**src/rtl/p_encoder_pkg.sv**
```systemverilog
// Shared constants and width helpers for the p_encoder leading-one detector.
package p_encoder_pkg;

  localparam int DEFAULT_WIDTH = 8;

  // Index width, never below 1 so a 1-bit index port stays legal.
  function automatic int clog2_safe(input int w);
    return (w < 2) ? 1 : $clog2(w);
  endfunction

  // Power-of-two width the leading-one tree is built on (2**OUT_W).
  function automatic int pad_width(input int w);
    return 1 << clog2_safe(w);
  endfunction

endpackage

```
**src/rtl/p_encoder_core.sv**
```systemverilog
// Combinational log-depth leading-one tree: A -> {any_set, idx of highest set bit}.
module p_encoder_core
  import p_encoder_pkg::*;
#(
  parameter  int WIDTH = DEFAULT_WIDTH,
  localparam int OUT_W = clog2_safe(WIDTH)
) (
  input  logic [WIDTH-1:0] A,
  output logic [OUT_W-1:0] idx,
  output logic             any_set
);

  localparam int PAD_W = pad_width(WIDTH);

  logic [PAD_W-1:0] w_pad;

  // Zero padding at the MSB end cannot win over any real bit.
  if (PAD_W > WIDTH) begin : g_pad
    assign w_pad = {{(PAD_W - WIDTH){1'b0}}, A};
  end else begin : g_nopad
    assign w_pad = A;
  end

  // Level l holds PAD_W>>l nodes; node j merges nodes 2j (lower) and 2j+1 (upper) of level l-1.
  for (genvar l = 0; l <= OUT_W; l++) begin : g_lvl
    localparam int N = PAD_W >> l;
    logic [N-1:0]     w_any;
    logic [OUT_W-1:0] w_idx [N];

    for (genvar j = 0; j < N; j++) begin : g_node
      if (l == 0) begin : g_leaf
        assign w_any[j] = w_pad[j];
        assign w_idx[j] = OUT_W'(j);
      end else begin : g_pair
        assign w_any[j] = g_lvl[l-1].w_any[2*j+1] | g_lvl[l-1].w_any[2*j];
        assign w_idx[j] = g_lvl[l-1].w_any[2*j+1] ? g_lvl[l-1].w_idx[2*j+1]
                                                  : g_lvl[l-1].w_idx[2*j];
      end
    end
  end

  assign idx     = g_lvl[OUT_W].w_idx[0];
  assign any_set = g_lvl[OUT_W].w_any[0];

endmodule

```
**src/rtl/p_encoder.sv**
```systemverilog
// Registered priority encoder (index of the MSB set in A), 1-cycle latency.
// Optional registered A==0 flag output 'zero' when P_ENCODER_ZERO_FLAG_EN is defined.
module p_encoder
  import p_encoder_pkg::*;
#(
  parameter  int WIDTH = DEFAULT_WIDTH,
  localparam int OUT_W = clog2_safe(WIDTH)
) (
  input  logic             clk,
  input  logic             rst,
  input  logic [WIDTH-1:0] A,
  output logic [OUT_W-1:0] out
`ifdef P_ENCODER_ZERO_FLAG_EN
  ,
  output logic             zero
`endif
);

  logic [OUT_W-1:0] w_idx;
  logic             w_any_set;
  logic [OUT_W-1:0] r_out;

  p_encoder_core #(.WIDTH(WIDTH)) u_core (
    .A       (A),
    .idx     (w_idx),
    .any_set (w_any_set)
  );

  // NOTE: sequential state uses non-blocking assignments so every register samples pre-edge values.
  always_ff @(posedge clk) begin
    if (rst) begin
      r_out <= '0;
    end else begin
      r_out <= w_any_set ? w_idx : '0;
    end
  end

  assign out = r_out;

`ifdef P_ENCODER_ZERO_FLAG_EN
  logic r_zero;

  // Resets to 1 so the pair {out=0, zero=1} reads as "no bit set".
  always_ff @(posedge clk) begin
    if (rst) begin
      r_zero <= 1'b1;
    end else begin
      r_zero <= ~w_any_set;
    end
  end

  assign zero = r_zero;
`endif

endmodule

```
**config.mk**
```make
export PLATFORM = asap7
export DESIGN_NAME = p_encoder
export DESIGN_NICKNAME = d
export VERILOG_FILES = /design/src/rtl/p_encoder_pkg.sv /design/src/rtl/p_encoder_core.sv /design/src/rtl/p_encoder.sv
export SDC_FILE = /design/constraint.sdc
export NUM_CORES = 1
export LEC_CHECK = 0
export BUFFER_PORTS_ARGS = -buffer_cell BUFx2_ASAP7_75t_R
export CORE_AREA = 1 1 5.1 5.3
export CORNER = BC
export CTS_CLUSTER_DIAMETER = 20
export DETAILED_ROUTE_END_ITERATION = 10
export DIE_AREA = 0 0 6.1 6.3
export GPL_TIMING_DRIVEN = 0
export PLACE_DENSITY = 0.44
export SLEW_MARGIN = 20
export SYNTH_ARGS = -nofsm -noshare
export SYNTH_HDL_FRONTEND = slang
export SYNTH_SLANG_ARGS = --single-unit
export TNS_END_PERCENT = 100
```
**constraint.sdc**
```tcl
# times in ps, capacitances in fF
create_clock -name clk -period 226 [get_ports clk]
set_clock_uncertainty 15 [all_clocks]
set_input_delay 45.2 -clock clk [delete_from_list [all_inputs] [get_ports clk]]
set_output_delay 45.2 -clock clk [all_outputs]
set_load 1 [all_outputs]
```
**asap7_excerpts/config.mk**
```make
# From asap7/config.mk (excerpt)
# A value set with ?= is a default, which the design's own settings replace.
export DONT_USE_CELLS          = *x1p*_ASAP7* *xp*_ASAP7*
export DONT_USE_CELLS          += SDF* ICG*
export IO_PLACER_H             ?= M4
export IO_PLACER_V             ?= M5
export PLACE_DENSITY ?= 0.60
export MIN_ROUTING_LAYER       ?= M2
export MIN_CLK_ROUTING_LAYER   ?= M4
export MAX_ROUTING_LAYER       ?= M7
```
**asap7_excerpts/tech.lef**
```lef
# From asap7/lef/asap7_tech_1x_201209.lef (excerpt)
LAYER M2
  TYPE ROUTING ;
  DIRECTION HORIZONTAL ;
  WIDTH 0.018 ;
  PITCH 0.045 0.036 ;
END M2
LAYER M3
  TYPE ROUTING ;
  DIRECTION VERTICAL ;
  PITCH 0.036 ;
  WIDTH 0.018 ;
END M3
LAYER M4
  TYPE ROUTING ;
  DIRECTION HORIZONTAL ;
  PITCH 0.048 ;
  WIDTH 0.024 ;
END M4
LAYER M5
  TYPE ROUTING ;
  DIRECTION VERTICAL ;
  PITCH 0.048 ;
  WIDTH 0.024 ;
END M5
LAYER M6
  TYPE ROUTING ;
  DIRECTION HORIZONTAL ;
  PITCH 0.064 ;
  WIDTH 0.032 ;
END M6
LAYER M7
  TYPE ROUTING ;
  DIRECTION VERTICAL ;
  PITCH 0.064 ;
  WIDTH 0.032 ;
  TYPE ROUTING ;
  DIRECTION VERTICAL ;
END M7
# From asap7/lef/asap7sc7p5t_28_R_1x_220121a.lef (excerpt)
SITE asap7sc7p5t
  CLASS CORE ;
  SIZE 0.054 BY 0.270 ;
END asap7sc7p5t
```
**asap7_excerpts/setRC.tcl**
```tcl
# From asap7/setRC.tcl (excerpt)
# kohm/um and fF/um, for estimates until the routed wires are extracted.
set_layer_rc -layer M2 -resistance 4.62311E-02 -capacitance 1.84542E-01
set_layer_rc -layer M3 -resistance 3.63251E-02 -capacitance 1.53955E-01
set_layer_rc -layer M4 -resistance 2.03083E-02 -capacitance 1.89434E-01
set_layer_rc -layer M5 -resistance 1.93005E-02 -capacitance 1.71593E-01
set_layer_rc -layer M6 -resistance 1.18619E-02 -capacitance 1.76146E-01
set_layer_rc -layer M7 -resistance 1.25311E-02 -capacitance 1.47030E-01
set_wire_rc -signal -resistance 3.23151E-02 -capacitance 1.73323E-01
set_wire_rc -clock -resistance 5.13971E-02 -capacitance 1.44549E-01
```
**asap7_excerpts/cells.lib**
```liberty
/* Parts of the Liberty data used for synthesis and timing (excerpt, values as in the source). It
   holds, for a selection of cell families, the type with the most total area after synthesis of the
   first run. It also covers part of the worst setup path after layout of the first run. Some of
   that path's arcs have their delay table, in full. The other tables are samples, cut to their
   first index points. Units and nominal conditions, the same in each file, are given once. Other
   cells, attributes and tables are omitted. */
/* asap7/lib/NLDM/asap7sc7p5t_AO_RVT_FF_nldm_211120.lib.gz */
library (asap7sc7p5t_AO_RVT_FF_nldm_211120) {
  delay_model : table_lookup;
  capacitive_load_unit (1,ff);
  leakage_power_unit : "1pW";
  time_unit : "1ps";
  voltage_unit : "1V";
  nom_temperature : 0;
  nom_voltage : 0.77;
  operating_conditions (PVT_0P77V_0C) {
    process : 1;
    temperature : 0;
    voltage : 0.77;
  }
  cell (AOI21x1_ASAP7_75t_R) {
    area : 0.11664;
    leakage_power () {
      value : 80.7926;
    }
    pin (Y) {
      direction : output;
      function : "(!A1 * !B) + (!A2 * !B)";
      max_capacitance : 23.04;
    }
    pin (A1) {
      direction : input;
      capacitance : 1.23979;
      rise_capacitance : 1.22328;
      fall_capacitance : 1.23979;
    }
    pin (A2) {
      direction : input;
      capacitance : 1.08977;
      rise_capacitance : 1.08884;
      fall_capacitance : 1.08977;
    }
    pin (B) {
      direction : input;
      capacitance : 1.24162;
      rise_capacitance : 1.24162;
      fall_capacitance : 1.23913;
    }
  }
}
/* asap7/lib/NLDM/asap7sc7p5t_INVBUF_RVT_FF_nldm_220122.lib.gz */
library (asap7sc7p5t_INVBUF_RVT_FF_nldm_211120) {
  lu_table_template (delay_template_7x7_x1) {
    variable_1 : input_net_transition;
    variable_2 : total_output_net_capacitance;
  }
  power_lut_template (power_template_7x7_x1) {
    variable_1 : input_transition_time;
    variable_2 : total_output_net_capacitance;
  }
  cell (BUFx2_ASAP7_75t_R) {
    area : 0.0729;
    pin (Y) {
      direction : output;
      function : "A";
      max_capacitance : 92.16;
      timing () {
        related_pin : "A";
        timing_sense : positive_unate;
        timing_type : combinational;
        cell_fall (delay_template_7x7_x1) {
          index_1 ("5, 10, 20, 40, 80, 160, 320");
          index_2 ("1.44, 2.88, 5.76, 11.52, 23.04, 46.08, 92.16");
          values ( \
            "13.3951, 15.6055, 19.421, 26.363, 39.8217, 66.6058, 120.096", \
            "15.033, 17.2451, 21.0313, 27.9712, 41.4448, 68.2199, 121.71", \
            "18.1586, 20.3794, 24.1683, 31.066, 44.5322, 71.325, 124.821", \
            "22.9131, 25.2633, 29.1814, 36.1697, 49.6531, 76.4239, 129.922", \
            "29.5341, 32.0679, 36.0939, 43.2757, 56.7233, 83.4518, 136.725", \
            "38.7051, 41.5085, 45.8997, 53.2235, 66.7106, 93.3994, 146.873", \
            "51.8613, 55.0698, 59.9474, 67.7138, 81.4166, 108.192, 161.789" \
          );
        }
      }
    }
    pin (A) {
      direction : input;
      capacitance : 0.577042;
      rise_capacitance : 0.577042;
      fall_capacitance : 0.576706;
    }
  }
  cell (INVx1_ASAP7_75t_R) {
    area : 0.04374;
    leakage_power () {
      value : 32.6162;
    }
    pin (Y) {
      direction : output;
      function : "!A";
      max_capacitance : 46.08;
      internal_power () {
        related_pin : "A";
        rise_power (power_template_7x7_x1) {
          index_1 ("5, 10");
          index_2 ("0.72, 1.44, 2.88");
          values ( \
            "0.156114, 0.160783, 0.164614", \
            "0.150311, 0.153121, 0.155965" \
          );
        }
      }
    }
    pin (A) {
      direction : input;
      capacitance : 0.683716;
      rise_capacitance : 0.683678;
      fall_capacitance : 0.683716;
    }
  }
}
/* asap7/lib/NLDM/asap7sc7p5t_OA_RVT_FF_nldm_211120.lib.gz */
library (asap7sc7p5t_OA_RVT_FF_nldm_211120) {
  cell (OAI21x1_ASAP7_75t_R) {
    area : 0.11664;
    leakage_power () {
      value : 91.5746;
    }
    pin (Y) {
      direction : output;
      function : "(!A1 * !A2) + (!B)";
      max_capacitance : 46.08;
    }
    pin (A1) {
      direction : input;
      capacitance : 1.23921;
      rise_capacitance : 1.23921;
      fall_capacitance : 1.22492;
    }
    pin (A2) {
      direction : input;
      capacitance : 1.07892;
      rise_capacitance : 1.07761;
      fall_capacitance : 1.07892;
    }
    pin (B) {
      direction : input;
      capacitance : 1.37889;
      rise_capacitance : 1.37827;
      fall_capacitance : 1.37889;
    }
  }
}
/* asap7/lib/NLDM/asap7sc7p5t_SIMPLE_RVT_FF_nldm_211120.lib.gz */
library (asap7sc7p5t_SIMPLE_RVT_FF_nldm_250407) {
  cell (AND2x2_ASAP7_75t_R) {
    area : 0.08748;
    cell_leakage_power : 91.3895;
    leakage_power () {
      value : 91.3895;
    }
    pin (Y) {
      direction : output;
      function : "(A * B)";
      max_capacitance : 92.16;
    }
    pin (A) {
      direction : input;
      capacitance : 0.565527;
      rise_capacitance : 0.565527;
      fall_capacitance : 0.554236;
    }
    pin (B) {
      direction : input;
      capacitance : 0.577011;
      rise_capacitance : 0.576139;
      fall_capacitance : 0.577011;
    }
  }
}
/* asap7/lib/NLDM/asap7sc7p5t_SEQ_RVT_FF_nldm_220123.lib */
library (asap7sc7p5t_SEQ_RVT_FF_nldm_220123) {
  lu_table_template (delay_template_7x7) {
    variable_1 : input_net_transition;
    variable_2 : total_output_net_capacitance;
  }
  power_lut_template (passive_power_template_7x1) {
    variable_1 : input_transition_time;
  }
  cell (DFFHQNx1_ASAP7_75t_R) {
    area : 0.2916;
    leakage_power () {
      value : 150.698;
    }
    pin (QN) {
      direction : output;
      function : "IQN";
      max_capacitance : 46.08;
      timing () {
        related_pin : "CLK";
        timing_sense : non_unate;
        timing_type : rising_edge;
        cell_rise (delay_template_7x7) {
          index_1 ("5, 10, 20, 40, 80, 160, 320");
          index_2 ("0.72, 1.44, 2.88, 5.76, 11.52, 23.04, 46.08");
          values ( \
            "33.7549, 37.0862, 42.5329, 51.6495, 67.6078, 98.0141, 158.312", \
            "35.3278, 38.6193, 44.0722, 53.2093, 69.1807, 99.5755, 159.863", \
            "37.8917, 41.225, 46.6707, 55.7888, 71.7458, 102.15, 162.447", \
            "41.5975, 44.9369, 50.3807, 59.4977, 75.4545, 105.863, 166.15", \
            "46.4214, 49.7606, 55.2055, 64.3239, 80.2705, 110.691, 170.977", \
            "52.6827, 56.0193, 61.4665, 70.5944, 86.5556, 116.977, 177.287", \
            "60.1412, 63.481, 68.9239, 78.0464, 94.0076, 124.42, 184.711" \
          );
        }
      }
    }
    pin (CLK) {
      direction : input;
      capacitance : 0.52201;
      rise_capacitance : 0.517449;
      fall_capacitance : 0.52201;
      internal_power () {
        when : "(!D * !QN)";
        fall_power (passive_power_template_7x1) {
          index_1 ("5, 10");
          values ( \
            "0.729938, 0.724046" \
          );
        }
      }
    }
    pin (D) {
      direction : input;
      capacitance : 0.62135;
      rise_capacitance : 0.62135;
      fall_capacitance : 0.619256;
    }
    ff (IQN,IQNN) {
      clocked_on : "CLK";
      next_state : "!D";
    }
  }
}
```
**The excerpt's cells in the synthesized netlist of the first run**

Cells by type:

| library cell | number | area (µm²) |
|---|---|---|
| DFFHQNx1 | 3 | 0.875 |
| INVx1 | 6 | 0.262 |
| AOI21x1 | 2 | 0.233 |
| AND2x2 | 2 | 0.175 |
| OAI21x1 | 1 | 0.117 |
| other types (6) | 6 | 0.598 |
| total | 20 | 2.260 |

**Cell delays on the worst setup path of the routed design of the first run**

Extracted parasitics: loads include the wires, and delays are computed at the effective capacitance, not at the whole load.

- Kind: register to output
- Clock arrival at the launching flip-flop: 25.0 ps

Arc by arc:

| library cell | arc | edges | input wire delay (ps) | input transition (ps) | output load (fF) | arc delay (ps) |
|---|---|---|---|---|---|---|
| DFFHQNx1 | CLK -> QN | rise -> rise | 0.0 | 7.0 | 0.71 | 34.4 |
| INVx1 | A -> Y | rise -> fall | 0.1 | 12.3 | 0.59 | 5.9 |
| BUFx2 | A -> Y | fall -> fall | 0.0 | 6.3 | 1.18 | 13.4 |

- Arrival time: 78.8 ps
- Data required time: 165.8 ps
- Slack: 87.0 ps

==> qor.txt, run 1 <==
Setup TNS: 0 ps
CTS Buffer Depth: 2
CTS tree: built
Core area: 16.4 µm²
M4 wire length: 15 µm
Syn Std Cell Area: 2.26 µm²
Gate power share: 17.9%
Peak supply drop: 0.00224 V
GRT overflow: 0
F_max: 7200 MHz
Vias per cell: 2.97
Initial cell density of the core: 13.8%
DR WL M3: 14 µm
Die area: 38.4 µm²
First-pass GRT wire length: 84 µm
Slew headroom: 93.5%
CP max-delay cell: DFFHQNx1
Largest stage delay, worst path: 34 ps
Drt drc: 0
Post-CTS Setup Bufs: 0
DRT M2 WL: 16 µm
Syn avg cell area: 0.113 µm²
Post-synth top flop: DFFHQNx1
Post-Syn Nets: 30
Largest net degree at the start of global routing: 4
Max-cap viol count: 0
Initial DRC count: 3
Vias after detailed routing: 196
PortBufs: 12
Placer Congestion: 0.468
Type of origin of the critical path: flop
CTS root buf: BUFx2
Fin util: 26.2%
HP Class: input pin to flop
Cell area power density: 15600 nW/µm²
Post-synth top area share: 38.7%
Setup ws final: 87.0 ps
# rows: 15
H-tree depth: 1
# resized after CTS: 0
Post-DP HPWL: 43.7 µm
Largest cells by area after synthesis: DFFHQNx1 (39%), INVx1 (12%), AOI21x1 (10%)
Synth Warn #: 1
Seq/Total Area, Yosys: 38.7%
Fin crit period: 139 ps
Pleak: 2.01 nW
Hold-fix buffers, CTS: 0
Leading area contributor after synthesis: DFFHQNx1
Nets: 47
Design area: 4.30 µm²
P_sw: 0.0160 mW
Final Cycle Share: 61.5%
CP endpoint kind: output pin
Area grow syn2layout: 90.3%
Crit path cell chain: INVx1, BUFx2
Max reg flops: 3
Hold WS: 23.1 ps
Sequential fraction of design power: 32.1%
Post-DRT Antenna Nets: 0
Pre-CTS setup slack: 65.5 ps
Max Slew Vio Count: 0
Status: complete, no violations
P_int: 0.0510 mW
Critical path class: flop to output pin
# IOs: 13
Yosys cell types: 11
CTS Sinks: 3
Synth async-reset ratio: 0%
Critical Path AT: 79 ps
Number of buffers created by CTS: 3
GRT Resource Usage Total: 1.96%
Switching power share of the total: 23.9%
Placed instance area: 4.01 µm²
Vias in the first global route: 228
Clock Power Share: 50.1%
Final setup viols: 0
Design Power: 0.0670 mW
Cells after Synth: 20
Wire per inst: 0.727 µm
Least-Margin Pin Slew: 20.7 ps
Antenna cell count: 0
Most frequent cell after synthesis: INVx1
RSZ-0062 raised after global routing: false
Die width: 6.10 µm
CP required: 166 ps
DRT Wirelength: 48 µm
Critical Path Fanout Max: 1
Die Y: 6.30 µm
Initial DRT Pass Iterations: 2
Inst Count DP: 62
Hold Vio Cnt, Final: 0
FF+latch count, synth: 3
Clock slew at reported path FFs: 7 ps
Share of layout cells above drive strength 1: 55.6%
Synth top cells by count: INVx1 (6), DFFHQNx1 (3), AND2x2 (2), AOI21x1 (2)
Fin cells: 66
logic make-up (layout without fill, tap and decap cells):
| family | count (synthesis) | in the layout | synth area share, % |
|---|---|---|---|
| AO/OA/AOI/OAI | 4 | 4 | 20.0 |
| buffers and inverters | 6 | 22 | 11.6 |
| flip-flops | 3 | 3 | 38.7 |
| AND/OR/NAND/NOR | 7 | 7 | 29.7 |
cells in the final DEF (no fill, tap or decap):
master and instances:
OAI21x1 1, OR4x1 1, DFFHQNx1 3, OR5x1 1
BUFx2 16, NOR2x1 1, AOI21x1 2, OA21x2 1
AND2x2 2, AND3x2 1, OR3x1 1, INVx1 6
power by group through the flow:
stage	Sequential (mW)	Combinational (mW)	Clock [mW]
floorplan	0.0218	0.00534	0
global placement	0.0218	0.0120	0
detailed placement	0.0218	0.0121	0
CTS	0.0215	0.0121	0.0343
global route	0.0215	0.0128	0.0353
finish	0.0215	0.0120	0.0335
path summary, 6_finish.rpt:
path,end,startpoint,cells past startpoint
worst max-delay path,out[0],out[0],2
worst min-delay path,out[0],rst,3
worst max-delay path: cells and delay by family (launching register included):
| family | cells | cell delay (ps) |
|---|---|---|
| buffers and inverters | 2 | 19 |
| DFF | 1 | 34 |
routing by layer:
metal,global-route usage [%],up-vias,share of wire [%]
M1,-,96,-
M4,3.21,3,31
M2,3.06,81,33
M5,1.63,0,4.2
M3,2.36,16,29
M6,0,0,0
M7,0,-,0
layout make-up:
type	instances	area [µm²]
fill	85	12.1
multi-input combinational	11	1.12
sequential	3	0.875
timing repair buffer	12	0.875
tap	30	0.875
clock buffer	4	0.292
inverter	6	0.262
Note: power is estimated with default switching activity, not from simulation.
==> run 2, diff against run 1 <==
- PLACE_DENSITY: 0.44 -> 0.45
- clock period: 226 -> 120 ps (I/O delays scaled with it)
==> run 2 against run 1 <==
  * Sequential cell count unchanged
  * Wire length unchanged
  * Critical path depth unchanged
  * Critical endpoint unchanged
  * Largest cell class unchanged
==> qor.txt, run 2 (synthesized netlist as in run 1, its figures left out) <==
Nets: 47
RSZ-0062 raised after global routing: true
Fin cells: 66
Pleak: 2.07 nW
Hold WS: 1.86 ps
Final setup viols: 0
Least-Margin Pin Slew: 20.9 ps
Wire per inst: 0.727 µm
Most common cell after layout, fill and taps aside: BUFx2
# rows: 15
Fin crit period: 117 ps
Area grow syn2layout: 92.2%
Initial DRT Pass Iterations: 2
Die Y: 6.30 µm
Post-CTS Setup Bufs: 0
Post-DRT Antenna Nets: 0
PortBufs: 12
Initial cell density of the core: 13.8%
Largest net degree at the start of global routing: 4
Worst setup path start: out[0]
Die area: 38.4 µm²
Status: complete, no violations
Type of origin of the critical path: flop
HP Class: input pin to flop
Final Cycle Share: 97.7%
CTS Buffer Depth: 2
H-tree depth: 1
Setup ws final: 2.76 ps
Setup TNS: 0 ps
CTS root buf: BUFx2
Number of buffers created by CTS: 3
First-pass GRT wire length: 88 µm
Hold Vio Cnt, Final: 0
Max Slew Vio Count: 0
GRT Resource Usage Total: 2.04%
Hold-fix buffers, CTS: 0
Placer Congestion: 0.466
Vias in the first global route: 236
Initial DRC count: 2
Drt drc: 0
CTS tree: built
Core area: 16.4 µm²
Antenna cell count: 0
Inst Count DP: 62
Post-DP HPWL: 45 µm
Critical path class: flop to output pin
Critical Path Fanout Max: 1
Die width: 6.10 µm
Critical Path AT: 78 ps
Vias per cell: 3.02
CP endpoint kind: output pin
Peak supply drop: 0.00398 V
CTS Sinks: 3
F_max: 8530 MHz
CP required: 81 ps
Clock slew at reported path FFs: 7 ps
GRT overflow: 0
Slew headroom: 93.5%
Cell area power density: 29200 nW/µm²
Pre-CTS setup slack: -15.4 ps
Share of layout cells above drive strength 1: 55.6%
Vias after detailed routing: 199
Max-cap viol count: 0
DRT Wirelength: 48 µm
Hold path startpoint: rst
Max reg flops: 3
Most frequent cells in the layout: BUFx2 (13), INVx1 (6), DFFHQNx1 (3), BUFx3 (3)
# IOs: 13
## run 2: area by class of cell
cell class                      count  area (µm²)
Clock buffer                        4       0.292
Fill cell                          82        12.1
Inverter                            6       0.262
Multi-Input combinational cell     11        1.12
Sequential cell                     3       0.875
Tap cell                           30       0.875
Timing Repair Buffer               12       0.919
## run 2: per-stage QoR
stage               area, µm²  total power, mW  util, %
finish                   4.34            0.127     26.5
CTS                      4.30            0.128     26.2
detailed placement       4.01           0.0638     24.4
floorplan                2.26           0.0511        -
global placement         4.01           0.0637     24.4
global route             4.34            0.133     26.5
## run 2: layer usage
metal | vias up | part of all wire, % | track usage [%] | routed length [µm]
M1 | 96 | - | - | -
M2 | 83 | 31 | 2.87 | 15
M3 | 16 | 29 | 2.60 | 14
M4 | 4 | 31 | 3.56 | 15
M5 | 0 | 4.2 | 1.63 | 2
M6 | 0 | 0 | 0 | 0
M7 | - | 0 | 0 | 0
## run 2: where the power goes
part	internal [mW]	switching [mW]	leakage (nW)
combinational	0.0137	0.00977	1.43
sequential	0.0398	0.000682	0.464
clock	0.0434	0.0195	0.174
## run 2: path summary, 6_finish.rpt
kind	to	slack, ps	cells past startpoint
setup / recovery	out[0]	3	2
hold / removal	out[0]	2	3
## run 2: critical path, stage by stage (launching register included)
cell and delay (ps):
DFFHQNx1 34, INVx1 6, BUFx3 12
## run 2: timing repair
| action | 4_1_cts | 5_1_grt |
|---|---|---|
| gates resized for setup | 0 | 3 |
| endpoints found under the setup margin | 0 | 3 |
| hold endpoints to repair | 0 | 0 |
==> run 3, diff against run 2 <==
- CORE_AREA: 1 1 5.1 5.3 -> 2 2 6.1 6.3
- DIE_AREA: 0 0 6.1 6.3 -> 0 0 8.1 8.3
==> run 3 against run 2 <==
  * Worst hold slack better by 0.073 ps
  * Largest power group unchanged
  * Worst setup slack worse by 0.10 ps
  * Global-route usage down 0.70 points
  * Critical path type unchanged
  * Largest cell class unchanged
  * Non-clock buffer count unchanged
  * Sequential power about the same
  * Sequential share of layout area unchanged
  * Sequential cell count unchanged
==> qor.txt, run 3 (synthesized netlist as in run 1, its figures left out) <==
Status: complete, no violations
Post-DP HPWL: 55.6 µm
CTS Sinks: 3
Final setup viols: 0
DRT Wirelength: 59 µm
PortBufs: 12
Drt drc: 0
Number of buffers created by CTS: 3
Critical path class: flop to output pin
Core area: 16.2 µm²
Critical Path Fanout Max: 1
Area grow syn2layout: 92.2%
Type of origin of the critical path: flop
Hold-fix buffers, CTS: 0
Initial DRT Pass Iterations: 2
RSZ-0062 raised after global routing: true
Reg area: 0.875 µm²
Largest net degree at the start of global routing: 4
CP required: 81 ps
Cell area power density: 29200 nW/µm²
Die area: 67.2 µm²
Most frequent cells in the layout: BUFx2 (13), INVx1 (6), DFFHQNx1 (3), BUFx3 (3)
# rows: 15
Final Cycle Share: 97.8%
Peak supply drop: 0.00368 V
Initial DRC count: 2
DR WL M3: 13 µm
Initial cell density of the core: 14.0%
F_max: 8520 MHz
M4 wire length: 21 µm
Setup TNS: 0 ps
CTS Buffer Depth: 2
Least-Margin Pin Slew: 20.8 ps
CP endpoint kind: output pin
Fin crit period: 117 ps
Vias per cell: 3.11
Slew headroom: 93.5%
Filler cells: 80
# IOs: 13
Wire per inst: 0.894 µm
CTS root buf: BUFx2
Placer Congestion: 0.481
First-pass GRT wire length: 92 µm
GRT Resource Usage Total: 1.34%
HP Class: input pin to flop
Multi-input gate area: 1.12 µm²
Most common cell after layout, fill and taps aside: BUFx2
Die width: 8.10 µm
CTS tree: built
Die Y: 8.30 µm
Nets: 47
Hold WS: 1.93 ps
Post-DRT Antenna Nets: 0
GRT overflow: 0
Clock slew at reported path FFs: 7 ps
Vias after detailed routing: 205
Antenna cell count: 0
H-tree depth: 1
Max-cap viol count: 0
Vias in the first global route: 195
Critical Path AT: 78 ps
Post-CTS Setup Bufs: 0
DR top layer: M5
Pleak: 2.07 nW
DRT M2 WL: 21 µm
Max Slew Vio Count: 0
Share of layout cells above drive strength 1: 55.6%
Max reg flops: 3
Hold Vio Cnt, Final: 0
## run 3: cell counts in the layout (fill, tap and decap cells not counted)
Identical to the previous run, type by type.
## run 3: metrics by stage
step	area, µm²	cells	power, mW	setup WS, ps	util, %
finish	4.34	66	0.127	2.66	26.8
global route	4.34	66	0.134	-1.16	26.8
CTS	4.30	66	0.127	1.07	26.6
detailed placement	4.01	62	0.0639	-14.9	24.8
global placement	4.01	62	0.0639	-16.1	24.8
floorplan	2.26	20	0.0511	3.99	-
## run 3: final timing paths
check	from	endpoint	slack, ps	cells after the start
worst max-delay path	out[0]	out[0]	3	2
worst min-delay path	rst	out[0]	2	3
## run 3: per-layer routing
metal,vias to the layer above,GRT usage [%]
M1,96,-
M2,87,1.91
M3,18,1.07
M4,4,3.00
M5,0,1.12
M6,0,0
M7,-,0
## run 3: power breakdown
group	switching, mW	internal (mW)	total [mW]
combinational	0.00991	0.0137	0.0236
sequential	0.000667	0.0398	0.0405
clock	0.0194	0.0434	0.0628
## run 3: final cells by class
class / instances / area share, %
Multi-Input combinational cell: 11 / 25.8
Timing Repair Buffer: 12 / 21.1
Sequential cell: 3 / 20.1
Tap cell: 30 / 20.1
Clock buffer: 4 / 6.71
Inverter: 6 / 6.04
## run 3: timing repair
action | in CTS | in global routing
endpoints found under the setup margin | 0 | 3
endpoints found under the hold margin | 0 | 0
resized for setup | 0 | 3
## run 3: worst max-delay path: stages (launching register included)
cell      delay (ps)
DFFHQNx1          34
INVx1              6
BUFx3             13
